## src/rtl/spmv_pkg.sv

```systemverilog
// Shared types and defaults for the SpMV row-tracking pipeline stages.
package spmv_pkg;

  localparam int NUM_ROWS_DEF = 16;
  localparam int PTR_W_DEF    = 8;
  localparam int ROW_W_DEF    = $clog2(NUM_ROWS_DEF);

  typedef logic [1:0] state_t;
  localparam state_t ST_IDLE   = 2'd0;
  localparam state_t ST_SCAN   = 2'd1;
  localparam state_t ST_STREAM = 2'd2;
  localparam state_t ST_DONE   = 2'd3;

  // Token at the default matrix geometry; parametrised stages pack their own.
  typedef struct packed {
    logic [ROW_W_DEF-1:0] row;
    logic [PTR_W_DEF-1:0] nz_idx;
    logic                 last;
    logic                 empty;
  } tok_t;

endpackage

```

## src/rtl/spmv_out_reg.sv

```systemverilog
// One-entry output register: loads only when free (empty or being drained),
// holds its token stable while the consumer stalls.
module spmv_out_reg #(
  parameter int W = $bits(spmv_pkg::tok_t)
) (
  input  logic         clk,
  input  logic         rst,
  input  logic         load,
  input  logic [W-1:0] data_in,
  input  logic         ready,
  output logic         valid,
  output logic [W-1:0] data,
  output logic         free
);

  assign free = !valid || ready;

  always_ff @(posedge clk or posedge rst) begin
    if (rst) begin
      valid <= 1'b0;
      data  <= '0;
    end else if (load && free) begin
      valid <= 1'b1;
      data  <= data_in;
    end else if (ready) begin
      valid <= 1'b0;
    end
  end

endmodule

```

## src/rtl/spmv_row_tracker.sv

```systemverilog
// CSR row tracker: walks latched row pointers one row per cycle and tags each
// accepted nonzero with row / nonzero index / last-in-row, optionally emitting empty-row tokens.
module spmv_row_tracker
  import spmv_pkg::*;
#(
  parameter int NUM_ROWS   = NUM_ROWS_DEF,
  parameter int PTR_W      = PTR_W_DEF,
  parameter int ROW_W      = $clog2(NUM_ROWS),
  parameter int EMIT_EMPTY = 1
) (
  input  logic                        i_clk,
  input  logic                        i_rst,
  input  logic                        i_start,
  input  logic [(NUM_ROWS+1)*PTR_W-1:0] i_row_ptr,
  input  logic                        i_nz_valid,
  output logic                        o_nz_ready,
  output logic                        o_valid,
  input  logic                        i_ready,
  output logic [ROW_W-1:0]            o_row,
  output logic [PTR_W-1:0]            o_nz_idx,
  output logic                        o_row_last,
  output logic                        o_row_empty,
  output logic                        o_busy,
  output logic                        o_done,
  output logic                        o_err
);

  localparam int VEC_W = (NUM_ROWS+1)*PTR_W;

  typedef struct packed {
    logic [ROW_W-1:0] row;
    logic [PTR_W-1:0] nz_idx;
    logic             last;
    logic             empty;
  } row_tok_t;

  state_t             state;
  logic [ROW_W:0]     row;
  logic [PTR_W-1:0]   k;
  logic [VEC_W-1:0]   ptr_q;
  logic [PTR_W-1:0]   ptr_lo;
  logic [PTR_W-1:0]   ptr_hi;
  logic               row_end;
  logic               row_empty;
  logic               nz_last;
  logic               hs;
  logic               out_free;
  logic               load;
  logic               mono_err;
  row_tok_t           tok_in;
  row_tok_t           tok_out;

  assign ptr_lo    = ptr_q[int'(row)*PTR_W +: PTR_W];
  assign ptr_hi    = ptr_q[(int'(row)+1)*PTR_W +: PTR_W];
  assign row_end   = (row == (ROW_W+1)'(NUM_ROWS));
  assign row_empty = (ptr_hi == ptr_lo);
  // One extra bit so a row ending at the top pointer value still matches.
  assign nz_last   = (({1'b0, k} + (PTR_W+1)'(1)) == {1'b0, ptr_hi});

  assign o_nz_ready = (state == ST_STREAM) && out_free;
  assign hs         = i_nz_valid && o_nz_ready;
  assign o_busy     = (state == ST_SCAN) || (state == ST_STREAM);
  assign o_done     = (state == ST_DONE);

  always_comb begin
    mono_err = 1'b0;
    for (int r = 0; r < NUM_ROWS; r++) begin
      if (i_row_ptr[(r+1)*PTR_W +: PTR_W] < i_row_ptr[r*PTR_W +: PTR_W]) begin
        mono_err = 1'b1;
      end
    end
  end

  always_comb begin
    load   = 1'b0;
    tok_in = '0;
    if (state == ST_SCAN && !row_end && row_empty && EMIT_EMPTY != 0) begin
      load         = 1'b1;
      tok_in.row   = row[ROW_W-1:0];
      tok_in.last  = 1'b1;
      tok_in.empty = 1'b1;
    end else if (hs) begin
      load          = 1'b1;
      tok_in.row    = row[ROW_W-1:0];
      tok_in.nz_idx = k;
      tok_in.last   = nz_last;
    end
  end

  always_ff @(posedge i_clk or posedge i_rst) begin
    if (i_rst) begin
      state <= ST_IDLE;
      row   <= '0;
      k     <= '0;
      ptr_q <= '0;
      o_err <= 1'b0;
    end else begin
      case (state)
        ST_IDLE, ST_DONE: begin
          if (i_start) begin
            ptr_q <= i_row_ptr;
            row   <= '0;
            k     <= i_row_ptr[PTR_W-1:0];
            o_err <= mono_err;
            state <= mono_err ? ST_DONE : ST_SCAN;
          end
        end
        ST_SCAN: begin
          if (row_end) begin
            state <= ST_DONE;
          end else if (row_empty) begin
            // With empty tokens enabled the row only advances once its token is placed.
            if (EMIT_EMPTY == 0 || out_free) begin
              row <= row + (ROW_W+1)'(1);
            end
          end else begin
            state <= ST_STREAM;
          end
        end
        ST_STREAM: begin
          if (hs) begin
            k <= k + PTR_W'(1);
            if (nz_last) begin
              row   <= row + (ROW_W+1)'(1);
              state <= ST_SCAN;
            end
          end
        end
        default: state <= ST_IDLE;
      endcase
    end
  end

  spmv_out_reg #(.W($bits(row_tok_t))) u_out_reg (
    .clk     (i_clk),
    .rst     (i_rst),
    .load    (load),
    .data_in (tok_in),
    .ready   (i_ready),
    .valid   (o_valid),
    .data    (tok_out),
    .free    (out_free)
  );

  assign o_row       = tok_out.row;
  assign o_nz_idx    = tok_out.nz_idx;
  assign o_row_last  = tok_out.last;
  assign o_row_empty = tok_out.empty;

endmodule

```

## config.mk

```make
export PLATFORM = ihp-sg13g2
export DESIGN_NAME = spmv_row_tracker
export DESIGN_NICKNAME = d
export VERILOG_FILES = /design/src/rtl/spmv_pkg.sv /design/src/rtl/spmv_out_reg.sv /design/src/rtl/spmv_row_tracker.sv
export SDC_FILE = /design/constraint.sdc
export NUM_CORES = 1
export LEC_CHECK = 0
export BUFFER_PORTS_ARGS = -buffer_cell sg13g2_buf_2
export CELL_PAD_IN_SITES_DETAIL_PLACEMENT = 0
export CELL_PAD_IN_SITES_GLOBAL_PLACEMENT = 1
export CORE_MARGIN = 18
export CORE_UTILIZATION = 36
export DETAILED_ROUTE_END_ITERATION = 8
export PLACE_DENSITY = 0.72
export SYNTH_ARGS = -nofsm -noshare
export SYNTH_HDL_FRONTEND = slang
export SYNTH_SLANG_ARGS = --single-unit
```

## constraint.sdc

```tcl
create_clock -name i_clk -period 6.7 [get_ports i_clk]
set_input_delay 0.67 -clock i_clk [delete_from_list [all_inputs] [get_ports i_clk]]
set_output_delay 0.67 -clock i_clk [all_outputs]
set_load 0.02 [all_outputs]
```

==> summary.md, run 1 <==
| Metric | Value |
|---|---|
| Vias in the first global route | `10042` |
| CTS buffer count | `49` |
| Most frequent cells in the layout | `dfrbpq_1 (167), buf_2 (159), o21ai_1 (149)` |
| Max-fanout violation count | `1` |
| Fin. max-slew vios | `0` |
| Violated checks | `fanout limit` |
| Leak | `approximately 2.2 uW` |
| Crit end category | `register` |
| Hold Path End | `o_err` |
| Clock Latency Late Sink | `380 ps` |
| Post-Syn Area | `20100 um^2` |
| Setup violations, final | `0` |
| Starting density of the core | `36.4%` |
| Slew @ Worst Pin | `649 ps` |
| Seq/Total Area, Yosys | `40.6%` |
| Share of cells above drive strength 1 | `between 10% and 20%` |
| CTS tree | `done` |
| Antenna diodes | `0` |
| Layout Nets | `approximately 1600` |
| First-pass GRT wire length | `76.2 mm` |
| Fin crit period | `3350 ps` |
| Post-synth net total | `1334` |
| Max incr delay on CP | `330 ps` |
| Hpwl dp | `43.6 mm` |
| Final std cells w/o fill | `between 1000 and 1500` |
| Max clock buf depth | `3` |
| Metal4 wire len | `1.61 mm` |
| Tap cell count | `0` |
| Hold_sp | `o_err` |
| CP Launch Type | `register` |
| Clock root buffer | `buf_8` |
| Post-route ant nets | `0` |
| Cell mode on critical path | `buf_1` |
| # IOs | `160` |
| Num Clock Sinks | `167` |
| Fill count | `3460` |
| Hold path depth | `2` |
| CP Class | `register to register` |
| CP Cell Sequence | `buf_1 > buf_1 > buf_1 > buf_1 > buf_1 > mux4_1 > a221oi_1 > xor2_1 > and3_1 > nand3_1 > or2_1 > a21o_1 > buf_1 > a21o_1` |
| Drt first pass iters | `5` |
| Count of cell types in the netlist | `35` |
| Per-cell routed wire length | `36.6 um` |
| Critical path depth | `14` |
| Total of max-cap violations | `0` |
| Total track usage | `9.16%` |
| Die Footprint | `74300 um^2` |
| Final Hold Viols | `0` |
| Initial DRC count | `550` |
| Placed Instances | `1379` |
| Htree depth | `5` |
| Commonest non-fill, non-tap cell in the layout | `dfrbpq_1` |
| # DRC | `0` |
| Worst Hold Slack | `284 ps` |
| Yosys reg bits | `167` |
| # resized after CTS | `0` |
| Site Rows | `62` |
| R2R Setup Slk | `3350 ps` |
| Routability cong. | `around 0.53` |
| Via Count | `9800` |
| Die width | `273 um` |
| CORE AREA | `roughly 55000 um^2` |
| I/O Buffers | `roughly 160` |
| Worst r2r src | `row[0]` |
| FMAX | `299 MHz` |
| Synth-to-Final Area Change | `13.1%` |
| Largest net degree at the start of global routing | `17` |
| Crit-path max FO | `8` |
| Final wirelength | `about 52 mm` |
| Clk_skew | `8.46 ps` |
| Worst r2r path cells | `14` |
| Setup TNS | `0 ps` |
| DR vias/cell | `between 6 and 7` |
| FF-to-FF End | `u_out_reg.data[8]` |
| Cts hold-fix bufs | `0` |
| Status | `complete, but fails checks` |
| Synth Instances | `1193` |
| PD cells | `226 nW/um^2` |
| Synth warnings | `1` |
| Worst slew margin | `74.1%` |
| GRT overflow | `0` |
| WP buf/inv | `6` |
| Required @ worst endpoint | `6960 ps` |
| Post-CTS Setup Inserts | `0` |
| WL Metal3 | `between 20 and 25 mm` |
| Arr. time, crit path | `3600 ps` |
| Metal2 WL | `around 27 mm` |
| Delay-heaviest family, CP | `buffers and inverters` |
| Worst VDD drop | `2.81 mV` |
| Period utilisation layout | `49.9%` |
| HP Class | `register to register` |
| Die Ht | `273 um` |
| Post-layout util | `roughly 41%` |
| Critical path's slowest cell | `a221oi_1` |
| Reg clk slew, reported paths | `30 ps` |
| Initial antenna violation count | `0` |
| RSZ-0062 raised after global routing | `no` |
| Mean Syn Cell Area | `16.9 um^2` |
[cells in the mapped netlist]
master    count  area [um^2]
a21o_1       19          241
a21oi_1      33          299
a221oi_1     33          479
a22oi_1      43          466
and2_1       20          181
and3_1        6         76.2
and4_1        2         29.0
buf_1        41          298
buf_16        7          318
buf_2         6         54.4
buf_4        15          218
buf_8         9          212
dfrbpq_1    167         8180
inv_1        83          452
inv_2         1         7.26
mux2_1      116         2100
mux4_1       43         1640
nand2_1     119          864
nand2b_1     59          535
nand3_1      35          318
nand3b_1      6         76.2
nand4_1      17          185
nor2_1       57          414
nor2_2        1         10.9
nor2b_1      44          399
nor3_1       18          163
nor3_2        2         32.7
nor4_1       12          131
nor4_2        1         21.8
o21ai_1     149         1350
or2_1         6         54.4
or3_1         5         63.5
or4_1         3         43.5
xnor2_1       9          131
xor2_1        6         87.1
[worst min-delay path, cell delays in order (launching register included)]
cell and delay (ps):
dfrbpq_1 170, nand2_1 40, o21ai_1 40
[where the power goes]
group          total [uW]  switching, uW  internal [uW]
Combinational        1740            836            906
Clock                1050            341            711
Sequential           2350            339           2010
Total                5150           1520           3630
[layer usage]
metal | vias up | GRT usage (%) | part of all wire, %
Metal3 | 228 | 15.4 | 46
Metal2 | 4635 | 21.7 | 51
Metal4 | 4 | 0.197 | 3.1
Metal5 | - | 0 | 0.011
Metal1 | 4933 | - | -
[logic make-up after synthesis]
| kind of cell | synth area share [%] |
|---|---|
| DFF | 40.6 |
| xor gates and xnor gates | 1.08 |
| muxes | 18.6 |
| AOI/OAI and AO/OA | 14.1 |
| buffers and inverters | 7.74 |
| and+or+nand+nor | 17.9 |
[worst max-delay path by stage]
stage	to	slack [ps]	from
floorplan	k[0]	2980	i_rst
global placement	u_out_reg.data[8]	3490	row[0]
detailed placement	u_out_reg.data[6]	3420	row[0]
CTS	u_out_reg.data[5]	3410	row[0]
global route	u_out_reg.data[9]	3190	row[0]
finish	u_out_reg.data[8]	3350	row[0]
[through the flow]
step,total power [uW],instance area [um^2],setup slack (ps)
2_1_floorplan,3660,20100,2980
3_3_place_gp,4060,21200,3490
4_1_cts,5130,22800,3410
6_report,5150,22800,3350
5_1_grt,5380,22800,3190
3_5_place_dp,4080,21200,3420
[final cells by class]
cell class	instances	area (um^2)	share of cell area, %
Clock buffer	49	1500	6.60
Clock inverter	7	38.1	0.167
Inverter	84	459	2.01
Multi-Input combinational cell	864	10400	45.6
Sequential cell	167	8180	35.9
Timing Repair Buffer	264	2200	9.68
[registers in the layout, indices dropped and copies added (netlist names)]
name             cells
o_err                1
u_out_reg.valid      1
k                    8
ptr_q              136
u_out_reg.data      14
state                2
row                  5
Note: power is estimated with default switching activity, not from simulation.
==> run 2, diff against run 1 <==
clock period = 3.1 ns   (was 6.7 ns; I/O delays follow)
==> summary.md, run 2 (same netlist as run 1, synthesis figures left out) <==
| Metric | Value |
|---|---|
| Status | `complete, but fails checks` |
| Violated checks | `fanout limit` |
| Leak | `2.16 uW` |
| Delay-heaviest family, CP | `compound AO/OA/AOI/OAI gates` |
| Post-layout util | `41.3%` |
| Initial antenna violation count | `0` |
| Tap cell count | `0` |
| Site Rows | `62` |
| I/O Buffers | `159` |
| Fin crit period | `2710 ps` |
| Synth-to-Final Area Change | `13.6%` |
| Die Footprint | `74300 um^2` |
| FF-to-FF End | `u_out_reg.data[8]` |
| Register area | `8180 um^2` |
| CTS tree | `done` |
| Critical path's slowest cell | `a221oi_1` |
| Max FFs per register | `between 100 and 150` |
| DR vias/cell | `~6.8` |
| Slew @ Worst Pin | `694 ps` |
| Dpl ws | `232 ps` |
| Required @ worst endpoint | `3360 ps` |
| RSZ-0062 raised after global routing | `no` |
| Hold Path End | `ptr_q[128]` |
| Worst slew margin | `72.3%` |
| CORE AREA | `55300 um^2` |
| Routability cong. | `0.540` |
| Fin. max-slew vios | `0` |
| Fill count | `between 3000 and 4000` |
| WP buf/inv | `2` |
| Placed Instances | `between 1000 and 1500` |
| Worst VDD drop | `11.9 mV` |
| # resized after CTS | `0` |
| Worst Hold Slack | `between 100 and 150 ps` |
| CTS buffer count | `49` |
| Setup TNS | `0 ps` |
| Htree depth | `5` |
| Metal2 WL | `~27 mm` |
| Hold path depth | `2` |
| Max-fanout violation count | `1` |
| Cell mode on critical path | `a21o_1` |
| Final Hold Viols | `0` |
| Drt first pass iters | `4` |
| CP Cell Sequence | `buf_2 > mux4_1 > mux2_1 > a221oi_1 > xor2_1 > and3_1 > nand3_1 > or2_1 > a21o_1 > buf_1 > a21o_1` |
| Worst r2r src | `row[1]` |
| Vias in the first global route | `between 10000 and 15000` |
| HP Class | `input port to register` |
| Area of the multi-input gates | `slightly above 10000 um^2` |
| Layout Nets | `1579` |
| # IOs | `160` |
| Metal4 wire len | `roughly 2.1 mm` |
| Highest routed layer | `Metal4` |
| Max incr delay on CP | `420 ps` |
| Die Ht | `about 270 um` |
| Top reg by flops | `ptr_q` |
| Final std cells w/o fill | `1443` |
| # DRC | `0` |
| CP Class | `register to register` |
| First-pass GRT wire length | `77.6 mm` |
| Total track usage | `9.36%` |
| Setup violations, final | `0` |
| Via Count | `9843` |
| Final wirelength | `53.4 mm` |
| Top Registers | `ptr_q: 136 flops, u_out_reg.data: 14 flops, k: 8 flops` |
| Hold_sp | `i_row_ptr[128]` |
| PD cells | `489 nW/um^2` |
| Critical path depth | `11` |
| Total of max-cap violations | `0` |
| Largest net degree at the start of global routing | `17` |
| Post-CTS Setup Inserts | `0` |
| FMAX | `about 370 MHz` |
| Reg clk slew, reported paths | `30 ps` |
| Arr. time, crit path | `2970 ps` |
| Worst r2r path cells | `11` |
| Starting density of the core | `36.4%` |
| Die width | `roughly 270 um` |
| Max clock buf depth | `3` |
| Clock Latency Late Sink | `380 ps` |
| GRT overflow | `0` |
| Share of cells above drive strength 1 | `15.5%` |
| CP Launch Type | `register` |
| Initial DRC count | `592` |
| Post-route ant nets | `0` |
| WL Metal3 | `24.7 mm` |
| Fin worst setup slack | `387 ps` |
| Hpwl dp | `44.4 mm` |
| Per-cell routed wire length | `37.0 um` |
| Period utilisation layout | `87.5%` |
| Cts hold-fix bufs | `0` |
| Crit-path max FO | `8` |
| Antenna diodes | `0` |
| Num Clock Sinks | `roughly 170` |
| Crit end category | `register` |
| R2R Setup Slk | `390 ps` |
| Clock root buffer | `buf_8` |
| Clk_skew | `10.7 ps` |
| Most frequent cells in the layout | `buf_2 (167), dfrbpq_1 (167), o21ai_1 (149)` |
==> run 2: cell count changes in the layout (fill, tap and decap cells not counted) <==
cell / before / now
buf_2: 159 / 167
buf_1: 105 / 104
buf_8: 33 / 34
inv_1: 90 / 89
inv_2: 1 / 2
==> run 2: metal layers <==
metal / GRT usage (%) / vias up
Metal5: 0 / -
Metal4: 0.214 / 0
Metal3: 15.8 / 238
Metal2: 22.0 / 4665
Metal1: - / 4940
==> run 2: power breakdown <==
part	total [uW]	internal [uW]	switching (uW)
logic	3810	1980	1830
clock network	2290	1540	751
registers	5080	4350	735
total	11200	7870	3320
==> run 2: worst reg2reg max path, stage by stage (launching register included) <==
cell and delay [ps]:
dfrbpq_1 310, buf_2 260, mux4_1 280, mux2_1 130
a221oi_1 420, xor2_1 220, and3_1 160, nand3_1 140
or2_1 170, a21o_1 200, buf_1 160, a21o_1 140
==> run 2: stage by stage <==
stage          total power [uW]  cell area (um^2)
4_1_cts                   11200             22900
3_5_place_dp               8890             21300
6_report                  11200             22900
5_1_grt                   11700             22900
3_3_place_gp               8840             21300
2_1_floorplan              7880             20100
==> run 2: layout make-up <==
| cell class | instances | area share (%) |
|---|---|---|
| clock buffer | 49 | 6.58 |
| timing repair buffer | 272 | 10.0 |
| inverter | 84 | 2.01 |
| clock inverter | 7 | 0.167 |
| multi-input combinational | 864 | 45.5 |
| sequential | 167 | 35.8 |
==> run 2: worst max path at each step <==
| stage | slack (ps) | endpoint | start |
|---|---|---|---|
| final | 390 | u_out_reg.data[8] | row[1] |
| after floorplan | 1110 | u_out_reg.data[10] | row[1] |
| after CTS | 450 | u_out_reg.data[4] | row[1] |
| after global placement | 220 | state[1] | i_row_ptr[127] |
| after detailed placement | 230 | state[1] | i_row_ptr[127] |
| after global routing | 230 | row[1] | row[0] |
==> run 3, diff against run 2 <==
CELL_PAD_IN_SITES_DETAIL_PLACEMENT = 1   (was 0)
CELL_PAD_IN_SITES_GLOBAL_PLACEMENT = 2   (was 1)
PLACE_DENSITY = 0.83   (was 0.72)
==> summary.md, run 3 (same netlist as run 1, synthesis figures left out) <==
| Metric | Value |
|---|---|
| Violated checks | `fanout limit` |
| Fin crit period | `2750 ps` |
| Metal4 wire len | `1.27 mm` |
| Tap cell count | `0` |
| CP Cell Sequence | `buf_8 > buf_1 > buf_1 > mux4_1 > nand3_1 > nand4_1 > xnor2_1 > o21ai_1 > nand3_1 > or4_1 > a22oi_1 > nand2_1 > o21ai_1` |
| Crit-path max FO | `8` |
| Critical path's slowest cell | `dfrbpq_1` |
| Starting density of the core | `36.4%` |
| Delay-heaviest family, CP | `simple AND/OR/NAND/NOR gates` |
| CP Class | `register to register` |
| Slew @ Worst Pin | `525 ps` |
| CTS tree | `done` |
| Routability cong. | `between 0.5 and 0.6` |
| CP Launch Type | `register` |
| Clk_skew | `26.3 ps` |
| Drt first pass iters | `7` |
| Clock Latency Late Sink | `390 ps` |
| Post-route ant nets | `0` |
| CORE AREA | `55300 um^2` |
| Per-cell routed wire length | `39.1 um` |
| Total of max-cap violations | `0` |
| Status | `complete, but fails checks` |
| NetSw | `3400 uW` |
| HP Class | `input port to register` |
| Placed Instances | `1384` |
| WL Metal3 | `around 26 mm` |
| Htree depth | `5` |
| Worst VDD drop | `6.68 mV` |
| WP buf/inv | `3` |
| Initial DRC count | `between 500 and 600` |
| Crit end category | `register` |
| Total track usage | `under 10%` |
| Arr. time, crit path | `2990 ps` |
| R2R Setup Slk | `350 ps` |
| Final wirelength | `between 50 and 60 mm` |
| Required @ worst endpoint | `3340 ps` |
| Post-CTS Setup Inserts | `0` |
| Clock root buffer | `buf_8` |
| Cts hold-fix bufs | `0` |
| Worst slew margin | `79.1%` |
| Layout Nets | `between 1500 and 2000` |
| Share of cells above drive strength 1 | `between 10% and 20%` |
| Hpwl dp | `about 46 mm` |
| Sequential Power Share | `45.3%` |
| Reg clk slew, reported paths | `30 ps` |
| Setup violations, final | `0` |
| Die Footprint | `between 70000 and 80000 um^2` |
| Clock share of power | `20.3%` |
| GRT overflow | `0` |
| Period utilisation layout | `between 80% and 90%` |
| Num Clock Sinks | `167` |
| # resized after CTS | `0` |
| Worst Hold Slack | `approximately 140 ps` |
| Vias in the first global route | `10687` |
| Largest net degree at the start of global routing | `17` |
| Logic pwr share | `34.4%` |
| Setup TNS | `0 ps` |
| I/O Buffers | `159` |
| Top reg by flops | `ptr_q` |
| # IOs | `160` |
| DR vias/cell | `6.91` |
| Top Registers | `ptr_q: 136 flops, u_out_reg.data: 14 flops, k: 8 flops` |
| Fill count | `3816` |
| Fin. max-slew vios | `0` |
| Max FFs per register | `136` |
| # DRC | `0` |
| Die Ht | `273 um` |
| FMAX | `363 MHz` |
| Antenna diodes | `0` |
| First-pass GRT wire length | `slightly above 80 mm` |
| Max-fanout violation count | `1` |
| CTS buffer count | `roughly 50` |
| Synth-to-Final Area Change | `13.5%` |
| Via Count | `9948` |
| PD cells | `slightly below 500 nW/um^2` |
| Site Rows | `62` |
| Initial antenna violation count | `0` |
| Leak | `around 2 uW` |
| Final Hold Viols | `0` |
| Sw Share | `30.2%` |
| Pint | `7870 uW` |
| RSZ-0062 raised after global routing | `no` |
| Max incr delay on CP | `330 ps` |
| Max clock buf depth | `3` |
| Metal2 WL | `approximately 30 mm` |
| Die width | `273 um` |
| Final std cells w/o fill | `1440` |
| Most frequent cells in the layout | `buf_2 (167), dfrbpq_1 (167), o21ai_1 (149)` |
[run 3: path summary, 6_finish.rpt]
kind / cells past startpoint / startpoint / endpoint
worst max-delay path: 13 / row[1] / row[1]
min in group asynchronous: 2 / i_rst / ptr_q[54]
worst max register to register: 13 / row[1] / row[1]
max in group asynchronous: 5 / i_rst / state[1]
worst min register to register: 2 / u_out_reg.data[0] / u_out_reg.data[0]
worst min-delay path: 2 / i_row_ptr[128] / ptr_q[128]
[run 3: layer usage]
layer	share of wire, %	track usage [%]
Metal2	52	23.9
Metal3	45	16.2
Metal4	2.3	0.289
Metal5	0	0
[run 3: final cells by class]
class | instances | area [um^2] | share of cell area (%)
inverter | 84 | 461 | 2.02
multi-input combinational | 864 | 10400 | 45.5
timing repair buffer | 269 | 2280 | 9.97
clock inverter | 7 | 38.1 | 0.167
sequential | 167 | 8180 | 35.8
clock buffer | 49 | 1500 | 6.58
[run 3: power groups by stage]
stage               Clock (uW)  Sequential (uW)  Combinational (uW)
floorplan                    0             4720                3160
global placement             0             5100                3740
detailed placement           0             5120                3830
CTS                       2290             5100                3860
global route              2390             5200                4200
finish                    2290             5110                3880
[run 3: per-stage QoR]
step | total power, uW | area (um^2) | util [%] | setup slack, ps
2_1_floorplan | 7880 | 20100 | - | 1110
3_3_place_gp | 8840 | 21300 | 38.5 | 473
3_5_place_dp | 8940 | 21300 | 38.5 | 411
4_1_cts | 11300 | 22900 | 41.3 | 370
5_1_grt | 11800 | 22900 | 41.3 | 144
6_report | 11300 | 22900 | 41.3 | 345
